$ cat src/rtl/ip_stream_scheduler_pkg.sv
// Shared types and helpers for the IPv4 stream scheduler.
// Optional statistics counters are enabled with IP_STREAM_SCHEDULER_STATS_EN.
package ip_stream_scheduler_pkg;

    localparam int CREDIT_W_DEF = 20;
    localparam int FRAC_W_DEF   = 8;
    localparam int MAX_STREAMS  = 16;

    typedef enum logic [1:0] {ARB, HDR, PAYLOAD} sched_state_e;

    typedef struct packed {
        logic       found;
        logic [3:0] idx;
    } rr_pick_t;

    // First set bit of eligible searching upward from ptr+1, wrapping modulo n.
    // Scanning from the far end down lets the nearest candidate win last.
    function automatic rr_pick_t rr_pick(input logic [MAX_STREAMS-1:0] eligible,
                                         input logic [3:0] ptr, input int n);
        rr_pick_t r;
        int       cand;
        r = '0;
        for (int k = MAX_STREAMS; k >= 1; k--) begin
            cand = (int'(ptr) + k) % n;
            if (k <= n && eligible[4'(cand)]) begin
                r.found = 1'b1;
                r.idx   = 4'(cand);
            end
        end
        return r;
    endfunction

endpackage

$ cat src/rtl/ip_sched_token_bucket.sv
// Per-stream token bucket: fixed-point credit that refills every cycle,
// is charged a frame cost on grant and saturates at the configured burst.
module ip_sched_token_bucket
    import ip_stream_scheduler_pkg::*;
#(
    parameter int CREDIT_W = CREDIT_W_DEF,
    parameter int FRAC_W   = FRAC_W_DEF
) (
    input  logic                       clk,
    input  logic                       rst,
    input  logic                       enable,
    input  logic                       req_valid,
    input  logic                       deduct,
    input  logic [7+FRAC_W:0]          rate,
    input  logic [CREDIT_W-1:0]        burst,
    input  logic [15:0]                length,
    output logic [CREDIT_W+FRAC_W-1:0] credit,
    output logic                       eligible
);

    localparam int CW = CREDIT_W + FRAC_W;

    // One guard bit so refill on top of a full bucket never wraps.
    logic [CW:0] cost, ceiling, sum;

    assign cost     = (CW+1)'(length) << FRAC_W;
    assign ceiling  = (CW+1)'(burst) << FRAC_W;
    // A deduct only follows an eligible cycle, so the subtraction cannot underflow.
    assign sum      = {1'b0, credit} + (CW+1)'(rate) - (deduct ? cost : '0);
    assign eligible = req_valid & enable & ({1'b0, credit} >= cost);

    // Credit register: cleared while disabled, otherwise refilled and capped.
    always_ff @(posedge clk or posedge rst) begin
        if (rst)
            credit <= '0;
        else if (!enable)
            credit <= '0;
        else if (sum > ceiling)
            credit <= ceiling[CW-1:0];
        else
            credit <= sum[CW-1:0];
    end

endmodule

$ cat src/rtl/ip_stream_scheduler.sv
// Round-robin, rate-shaped sharing of one IPv4 header+payload path.
// Define IP_STREAM_SCHEDULER_STATS_EN to add per-stream packet/stall counters.
module ip_stream_scheduler
    import ip_stream_scheduler_pkg::*;
#(
    parameter int NUM_STREAMS = 4,
    parameter int CREDIT_W    = CREDIT_W_DEF,
    parameter int FRAC_W      = FRAC_W_DEF,
    parameter int SEL_W       = $clog2(NUM_STREAMS)
) (
    input  logic                                  clk,
    input  logic                                  rst,
    input  logic [NUM_STREAMS-1:0]                s_req_valid,
    output logic [NUM_STREAMS-1:0]                s_req_ready,
    input  logic [NUM_STREAMS-1:0][15:0]          s_req_length,
    input  logic [NUM_STREAMS-1:0][7:0]           s_payload_tdata,
    input  logic [NUM_STREAMS-1:0]                s_payload_tvalid,
    output logic [NUM_STREAMS-1:0]                s_payload_tready,
    input  logic [NUM_STREAMS-1:0]                s_payload_tlast,
    input  logic [NUM_STREAMS-1:0]                s_payload_tuser,
    output logic                                  m_hdr_valid,
    input  logic                                  m_hdr_ready,
    output logic [SEL_W-1:0]                      m_hdr_sel,
    output logic [7:0]                            m_payload_tdata,
    output logic                                  m_payload_tvalid,
    input  logic                                  m_payload_tready,
    output logic                                  m_payload_tlast,
    output logic                                  m_payload_tuser,
    input  logic [NUM_STREAMS-1:0]                cfg_enable,
    input  logic [NUM_STREAMS-1:0][7+FRAC_W:0]    cfg_rate,
    input  logic [NUM_STREAMS-1:0][CREDIT_W-1:0]  cfg_burst,
`ifdef IP_STREAM_SCHEDULER_STATS_EN
    input  logic                                  stat_clear,
    output logic [NUM_STREAMS-1:0][31:0]          stat_pkt_cnt,
    output logic [NUM_STREAMS-1:0][31:0]          stat_stall_cnt,
`endif
    output logic                                  busy
);

    sched_state_e                  state_q, state_d;
    logic [SEL_W-1:0]              rr_ptr_q, sel_q, win;
    logic [NUM_STREAMS-1:0]        eligible, deduct;
    logic [MAX_STREAMS-1:0]        elig_ext;
    rr_pick_t                      pick;

    for (genvar i = 0; i < NUM_STREAMS; i++) begin : g_bkt
        ip_sched_token_bucket #(.CREDIT_W(CREDIT_W), .FRAC_W(FRAC_W)) u_bkt (
            .clk       (clk),
            .rst       (rst),
            .enable    (cfg_enable[i]),
            .req_valid (s_req_valid[i]),
            .deduct    (deduct[i]),
            .rate      (cfg_rate[i]),
            .burst     (cfg_burst[i]),
            .length    (s_req_length[i]),
            .credit    (),
            .eligible  (eligible[i])
        );
    end

    assign elig_ext    = MAX_STREAMS'(eligible);
    assign pick        = rr_pick(elig_ext, 4'(rr_ptr_q), NUM_STREAMS);
    assign win         = SEL_W'(pick.idx);
    assign m_hdr_valid = (state_q == HDR);
    assign m_hdr_sel   = sel_q;
    assign busy        = (state_q != ARB);

    // State, grant index and round-robin pointer registers.
    always_ff @(posedge clk or posedge rst) begin
        if (rst) begin
            state_q  <= ARB;
            rr_ptr_q <= SEL_W'(NUM_STREAMS - 1);
            sel_q    <= '0;
        end else begin
            state_q <= state_d;
            if (state_q == ARB && pick.found) begin
                sel_q    <= win;
                rr_ptr_q <= win;
            end
        end
    end

    // Next state, credit charge on grant, and handshake steering to the granted stream.
    always_comb begin
        state_d          = state_q;
        deduct           = '0;
        s_req_ready      = '0;
        s_payload_tready = '0;
        m_payload_tdata  = '0;
        m_payload_tvalid = 1'b0;
        m_payload_tlast  = 1'b0;
        m_payload_tuser  = 1'b0;
        case (state_q)
            ARB: begin
                if (pick.found) begin
                    state_d     = HDR;
                    deduct[win] = 1'b1;
                end
            end
            HDR: begin
                s_req_ready[sel_q] = m_hdr_ready;
                if (m_hdr_ready)
                    state_d = PAYLOAD;
            end
            PAYLOAD: begin
                m_payload_tdata         = s_payload_tdata[sel_q];
                m_payload_tvalid        = s_payload_tvalid[sel_q];
                m_payload_tlast         = s_payload_tlast[sel_q];
                m_payload_tuser         = s_payload_tuser[sel_q];
                s_payload_tready[sel_q] = m_payload_tready;
                if (s_payload_tvalid[sel_q] && m_payload_tready && s_payload_tlast[sel_q])
                    state_d = ARB;
            end
            default: state_d = ARB;
        endcase
    end

`ifdef IP_STREAM_SCHEDULER_STATS_EN
    logic [NUM_STREAMS-1:0] tlast_beat, stall;

    assign tlast_beat = s_payload_tvalid & s_payload_tready & s_payload_tlast;
    assign stall      = s_req_valid & cfg_enable & ~eligible;

    // Saturating per-stream packet and credit-stall counters.
    always_ff @(posedge clk or posedge rst) begin
        if (rst) begin
            stat_pkt_cnt   <= '0;
            stat_stall_cnt <= '0;
        end else if (stat_clear) begin
            stat_pkt_cnt   <= '0;
            stat_stall_cnt <= '0;
        end else begin
            for (int i = 0; i < NUM_STREAMS; i++) begin
                if (tlast_beat[i] && stat_pkt_cnt[i] != '1)
                    stat_pkt_cnt[i] <= stat_pkt_cnt[i] + 32'd1;
                if (stall[i] && stat_stall_cnt[i] != '1)
                    stat_stall_cnt[i] <= stat_stall_cnt[i] + 32'd1;
            end
        end
    end
`endif

endmodule

$ cat config.mk
export PLATFORM = ihp-sg13g2
export DESIGN_NAME = ip_stream_scheduler
export DESIGN_NICKNAME = d
export VERILOG_FILES = /design/src/rtl/ip_stream_scheduler_pkg.sv /design/src/rtl/ip_sched_token_bucket.sv /design/src/rtl/ip_stream_scheduler.sv
export SDC_FILE = /design/constraint.sdc
export NUM_CORES = 1
export LEC_CHECK = 0
export ABC_CLOCK_PERIOD_IN_PS = 5100
export BUFFER_PORTS_ARGS = -buffer_cell sg13g2_buf_2
export CAP_MARGIN = 20
export CORE_MARGIN = 20
export CORE_UTILIZATION = 50
export CTS_BUF_LIST = sg13g2_buf_4
export DETAILED_ROUTE_END_ITERATION = 7
export GPL_ROUTABILITY_DRIVEN = 0
export PLACE_DENSITY = 0.72
export SLEW_MARGIN = 10
export SYNTH_ARGS = -nofsm -noshare
export SYNTH_HDL_FRONTEND = slang
export SYNTH_SLANG_ARGS = --single-unit
$ cat constraint.sdc
create_clock -name clk -period 5.1 [get_ports clk]
set_input_delay 1.02 -clock clk [delete_from_list [all_inputs] [get_ports clk]]
set_output_delay 1.02 -clock clk [all_outputs]
set_load 0.01 [all_outputs]
==> impl_metrics.tcl, run 1 <==
set metrics [dict create \
    numPortBuffers 286 \
    max_freq_mhz 191.3 \
    cts_buffers 49 \
    dpl.hpwl_um 80760 \
    setup_ws_ps -127.6 \
    hold_viol_final 0 \
    die_w_um 321.9 \
    setup_violations 84 \
    grt_pass1_vias 25220 \
    yosys-top-cells-count "nand2_1, o21ai_1, nor2_1" \
    violations "fanout limit, setup timing" \
    viasPerCell 6.013 \
    slew_headroom_pct 84.51 \
    min_path_type "flop to flop" \
    drv_cap 0 \
    nFillCells 4579 \
    wl_per_cell_um 22.51 \
    htreeDepth 5 \
    syn_nets 3758 \
    ys_seq_elements 118 \
    crit_top_cell "a221oi_1" \
    antenna_found_initial 0 \
    grt_util_all_layers_pct 11.84 \
    clockBufferDepth 3 \
    cts_sinks 118 \
    startpoint "s_req_length[32]" \
    grt_first_pass_wirelength_um 151500 \
    synth_ff_type "dfrbpq_1" \
    area_delta_synth_final_pct 20.42 \
    die_area_um2 103600 \
    r2r-start "g_bkt[1].u_bkt.credit[24]" \
    rsz0062_at_grt "true" \
    ys_seq_area_share_pct 14.55 \
    fin_setup_tns_ps -3909 \
    drive_gt1_share_pct 13.98 \
    ant_nets 0 \
    ys_top_cells_by_area "dfrbpq_1, xnor2_1, o21ai_1, a21oi_1, nand2_1" \
    path_class "input port to flop" \
    hp-start "rr_ptr_q[1]" \
    required_ps 5400 \
    fp-row-count 73 \
    status "finished with violations" \
    finClkSkew_ps 25.68 \
    io_pins 287 \
    cp_slowest_cell "or4_1" \
    fin_nets 4625 \
    yosys.area.top_type "dfrbpq_1" \
    synth_most_common_cell "nand2_1" \
    tap_cells 0 \
    cts.clk_slew.worst_paths_ps 60 \
    cts-root-buf "buf_4" \
    finalCritPeriodShare_pct 102.5 \
    endpoint_kind "flop" \
    grt_max_degree 17 \
    startpoint_type "input port" \
    placed_area_um2 45250 \
    r2r_slack_ps 120 \
    synth_cell_types 38 \
    start_util_pct 51.12 \
    tritoncts "built" \
    die-height_um 321.9 \
    critical_path.max_fanout 8 \
    finish.instance_area_um2 47860 \
    clk_latency_ps 440 \
    synth_warnings 1 \
    antenna_cells 0 \
    core_region_area_um2 77750 \
    worstMarginPinSlew_ps 388.3 \
    overflow 0 \
    synth_top_area_share_pct 14.55 \
    period_needed_ps 5228 \
    syn_area_per_cell_um2 11.37 \
    first_pass_iters 5 \
    drc_errors 0 \
    cpPeakStageDelay_ps 270 \
    drv_fanout 1 \
    arrival_ps 5530 \
    drt-total-wl_um 98360 \
    slew_violations 0 \
    synthCells 3494 \
    drt_iter0_drc 1359 \
    vias 26270 \
    netlist_area_um2 39740 \
]
==> area by class of cell <==
class,instances,area [µm²],area share (%)
Clock buffer,49,711.2,1.486
Multi-Input combinational cell,2748,28990,60.56
Timing Repair Buffer,1240,11210,23.43
Clock inverter,10,54.43,0.1137
Sequential cell,118,5781,12.08
Inverter,204,1116,2.332
==> final timing paths <==
kind | endpoint | cells past startpoint
max in group asynchronous | g_bkt[2].u_bkt.credit[23] | 6
hold / removal | rr_ptr_q[1] | 2
min in group asynchronous | g_bkt[1].u_bkt.credit[4] | 2
hold reg to reg | rr_ptr_q[1] | 2
setup reg to reg | g_bkt[1].u_bkt.credit[16] | 35
setup / recovery | g_bkt[1].u_bkt.credit[16] | 35
==> metal layers <==
| metal | routed length, µm | up-vias | GRT usage, % |
|---|---|---|---|
| Metal1 | - | 13710 | - |
| Metal2 | 51380 | 11770 | 29.08 |
| Metal3 | 42570 | 779 | 19.12 |
| Metal4 | 4230 | 19 | 0.1691 |
| Metal5 | 172 | - | 0 |
==> sequential cells by signal (all words and copies together) (netlist names) <==
| register | flops |
|---|---|
| g_bkt.u_bkt.credit | 112 |
| m_hdr_sel | 2 |
| rr_ptr_q | 2 |
| state_q | 2 |
==> critical path, delay by kind of cell <==
family	cells	cell delay, ps
XOR/XNOR	1	170
AO/OA/AOI/OAI	17	2310
buffers and inverters	9	1030
AND/OR/NAND/NOR	8	990
==> cells by family after synthesis <==
group,share of synthesized area [%]
simple gates,32.30
mux,4.342
flops,14.55
xor+xnor,12.53
buf+inv,13.69
compound gates,22.59
==> cells in the final DEF, fill, tap and decap left out, types with 25 or more instances in the layout <==
master	count
a21o_1	69
a21oi_1	242
a21oi_2	35
a221oi_1	98
a22oi_1	103
and2_1	100
and3_1	34
and4_1	25
buf_1	794
buf_2	361
buf_4	64
buf_8	56
dfrbpq_1	118
inv_1	211
mux2_1	72
nand2_1	324
nand2b_1	115
nand3_1	124
nand3b_1	27
nand4_1	53
nor2_1	283
nor2_2	28
nor2b_1	68
nor3_1	80
nor4_1	33
o21ai_1	326
or2_1	47
or3_1	42
xnor2_1	238
xor2_1	105
==> through the flow <==
step                      worst slack, ps  utilization (%)  hold WS [ps]  std cells
after detailed placement           -571.4            58.20         318.3       4229
after global routing               -331.0            61.56         367.9       4369
after global placement             -607.1            58.20         309.8       4229
final                              -127.6            61.56         334.7       4369
after floorplan                     5.724                -         337.2       3494
after CTS                           8.360            59.24         336.5       4290
==> timing repair <==
| action | CTS | global route |
|---|---|---|
| resized for setup | 2 | 162 |
| pin swaps | 1 | 178 |
| setup buffers | 2 | 81 |
| hold buffers | 0 | 0 |
| cloned | 0 | 0 |
| setup endpoints to repair | 25 | 108 |
Power of run 1 is left out: the tool's default activity adds up to more than one toggle a clock period on the data nets, which glitch-free logic cannot reach.
==> run 2: changes to the inputs <==
CTS_BUF_LIST = sg13g2_buf_2   (was sg13g2_buf_4)
==> impl_metrics.tcl, run 2 (same netlist as run 1, synthesis figures left out) <==
set metrics [dict create \
    slew_violations 0 \
    arrival_ps 5530 \
    area_delta_synth_final_pct 18.49 \
    cts.clk_slew.worst_paths_ps 100 \
    hold_viol_final 0 \
    place_ws_ps -571.4 \
    core_region_area_um2 77750 \
    ant_nets 0 \
    io_pins 287 \
    final_common_cell "buf_1" \
    finClkSkew_ps 49.64 \
    overflow 0 \
    drt-total-wl_um 97990 \
    cpPeakStageDelay_ps 270 \
    status "finished with violations" \
    clk_latency_ps 530 \
    htreeDepth 5 \
    dpl.hpwl_um 80760 \
    grt_pass1_vias 25230 \
    slew_headroom_pct 84.41 \
    min_path_type "flop to flop" \
    worstMarginPinSlew_ps 391.0 \
    cp.buffers_inverters 10 \
    rsz0062_at_grt "true" \
    drive_gt1_share_pct 13.39 \
    drv_cap 0 \
    cp_slowest_cell "or4_1" \
    grt_max_degree 17 \
    largest_register_ffs 112 \
    tap_cells 0 \
    fp-row-count 73 \
    start_util_pct 51.12 \
    first_pass_iters 6 \
    cts_sinks 118 \
    hold_ws_ps 346.4 \
    multi_input_area_um2 28880 \
    grt_first_pass_wirelength_um 151400 \
    numPortBuffers 286 \
    max_freq_mhz 194.5 \
    cts_buffers 49 \
    setup_ws_ps -42.49 \
    critPathTopFamily "compound AO/OA/AOI/OAI gates" \
    cts-root-buf "buf_2" \
    drt_iter0_drc 1521 \
    die_w_um 321.9 \
    drc_errors 0 \
    fin_nets 4611 \
    layout_common_cells "buf_1, buf_2, o21ai_1, nand2_1, nor2_1" \
    vias 26180 \
    period_needed_ps 5142 \
    setup_violations 21 \
    required_ps 5490 \
    violations "fanout limit, setup timing" \
    grt_util_all_layers_pct 11.83 \
    finalCritPeriodShare_pct 100.8 \
    cts_hold_buf 0 \
    antenna_cells 0 \
    path_class "input port to flop" \
    die_area_um2 103600 \
    startpoint_type "input port" \
    viasPerCell 6.010 \
    largest_register "g_bkt.u_bkt.credit" \
    wl_per_cell_um 22.50 \
    die-height_um 321.9 \
    critical_path.max_fanout 8 \
    endpoint_kind "flop" \
    tritoncts "built" \
    clockBufferDepth 3 \
    antenna_found_initial 1 \
    crit_top_cell "a221oi_1" \
    drv_fanout 1 \
    seqCellArea_um2 5781 \
    nFillCells 4646 \
]
[run 2: metrics by stage]
step | TNS, ps | cells | utilization (%) | instance area, µm²
5_1_grt | -13240 | 4355 | 60.57 | 47090
3_3_place_gp | -34520 | 4229 | 58.20 | 45250
4_1_cts | 0 | 4288 | 58.85 | 45750
2_1_floorplan | 0 | 3494 | - | 39740
3_5_place_dp | -39550 | 4229 | 58.20 | 45250
6_report | -535.1 | 4355 | 60.57 | 47090
[run 2: final cells by class]
cell class                 count  share of cell area [%]
timing repair buffer        1226                   22.97
clock inverter                10                  0.1156
sequential                   118                   12.28
inverter                     204                   2.370
multi-input combinational   2748                   61.32
clock buffer                  49                  0.9440
[run 2: timing repair]
item	4_1_cts	5_1_grt
pin swaps	0	154
setup buffers	0	67
endpoints found under the hold margin	0	0
endpoints found under the setup margin	15	107
resized for setup	1	116
[run 2: worst paths after layout]
path,depth (start not counted),to,slack [ps],start
setup / recovery,36,g_bkt[1].u_bkt.credit[2],-40,s_req_length[32]
hold / removal,2,rr_ptr_q[1],350,rr_ptr_q[1]
setup reg to reg,36,g_bkt[1].u_bkt.credit[2],250,g_bkt[1].u_bkt.credit[24]
hold reg to reg,2,rr_ptr_q[1],350,rr_ptr_q[1]
max in group asynchronous,6,g_bkt[2].u_bkt.credit[22],3170,rst
min in group asynchronous,2,g_bkt[1].u_bkt.credit[4],920,rst
[run 2: worst register-to-register path: cells and delay by family, from the launching register on]
family | cells | stage delay (ps)
AND/OR/NAND/NOR | 9 | 1010
XOR/XNOR | 1 | 160
AO/OA/AOI/OAI | 16 | 2080
buffers and inverters | 10 | 1200
flip-flops | 1 | 270
[run 2: per-layer routing]
layer   global-route usage [%]  wire, µm
Metal4                  0.1691      4614
Metal3                   19.12     42610
Metal2                   29.00     50680
Metal5                       0        79
Power of run 2 is left out for the same reason.
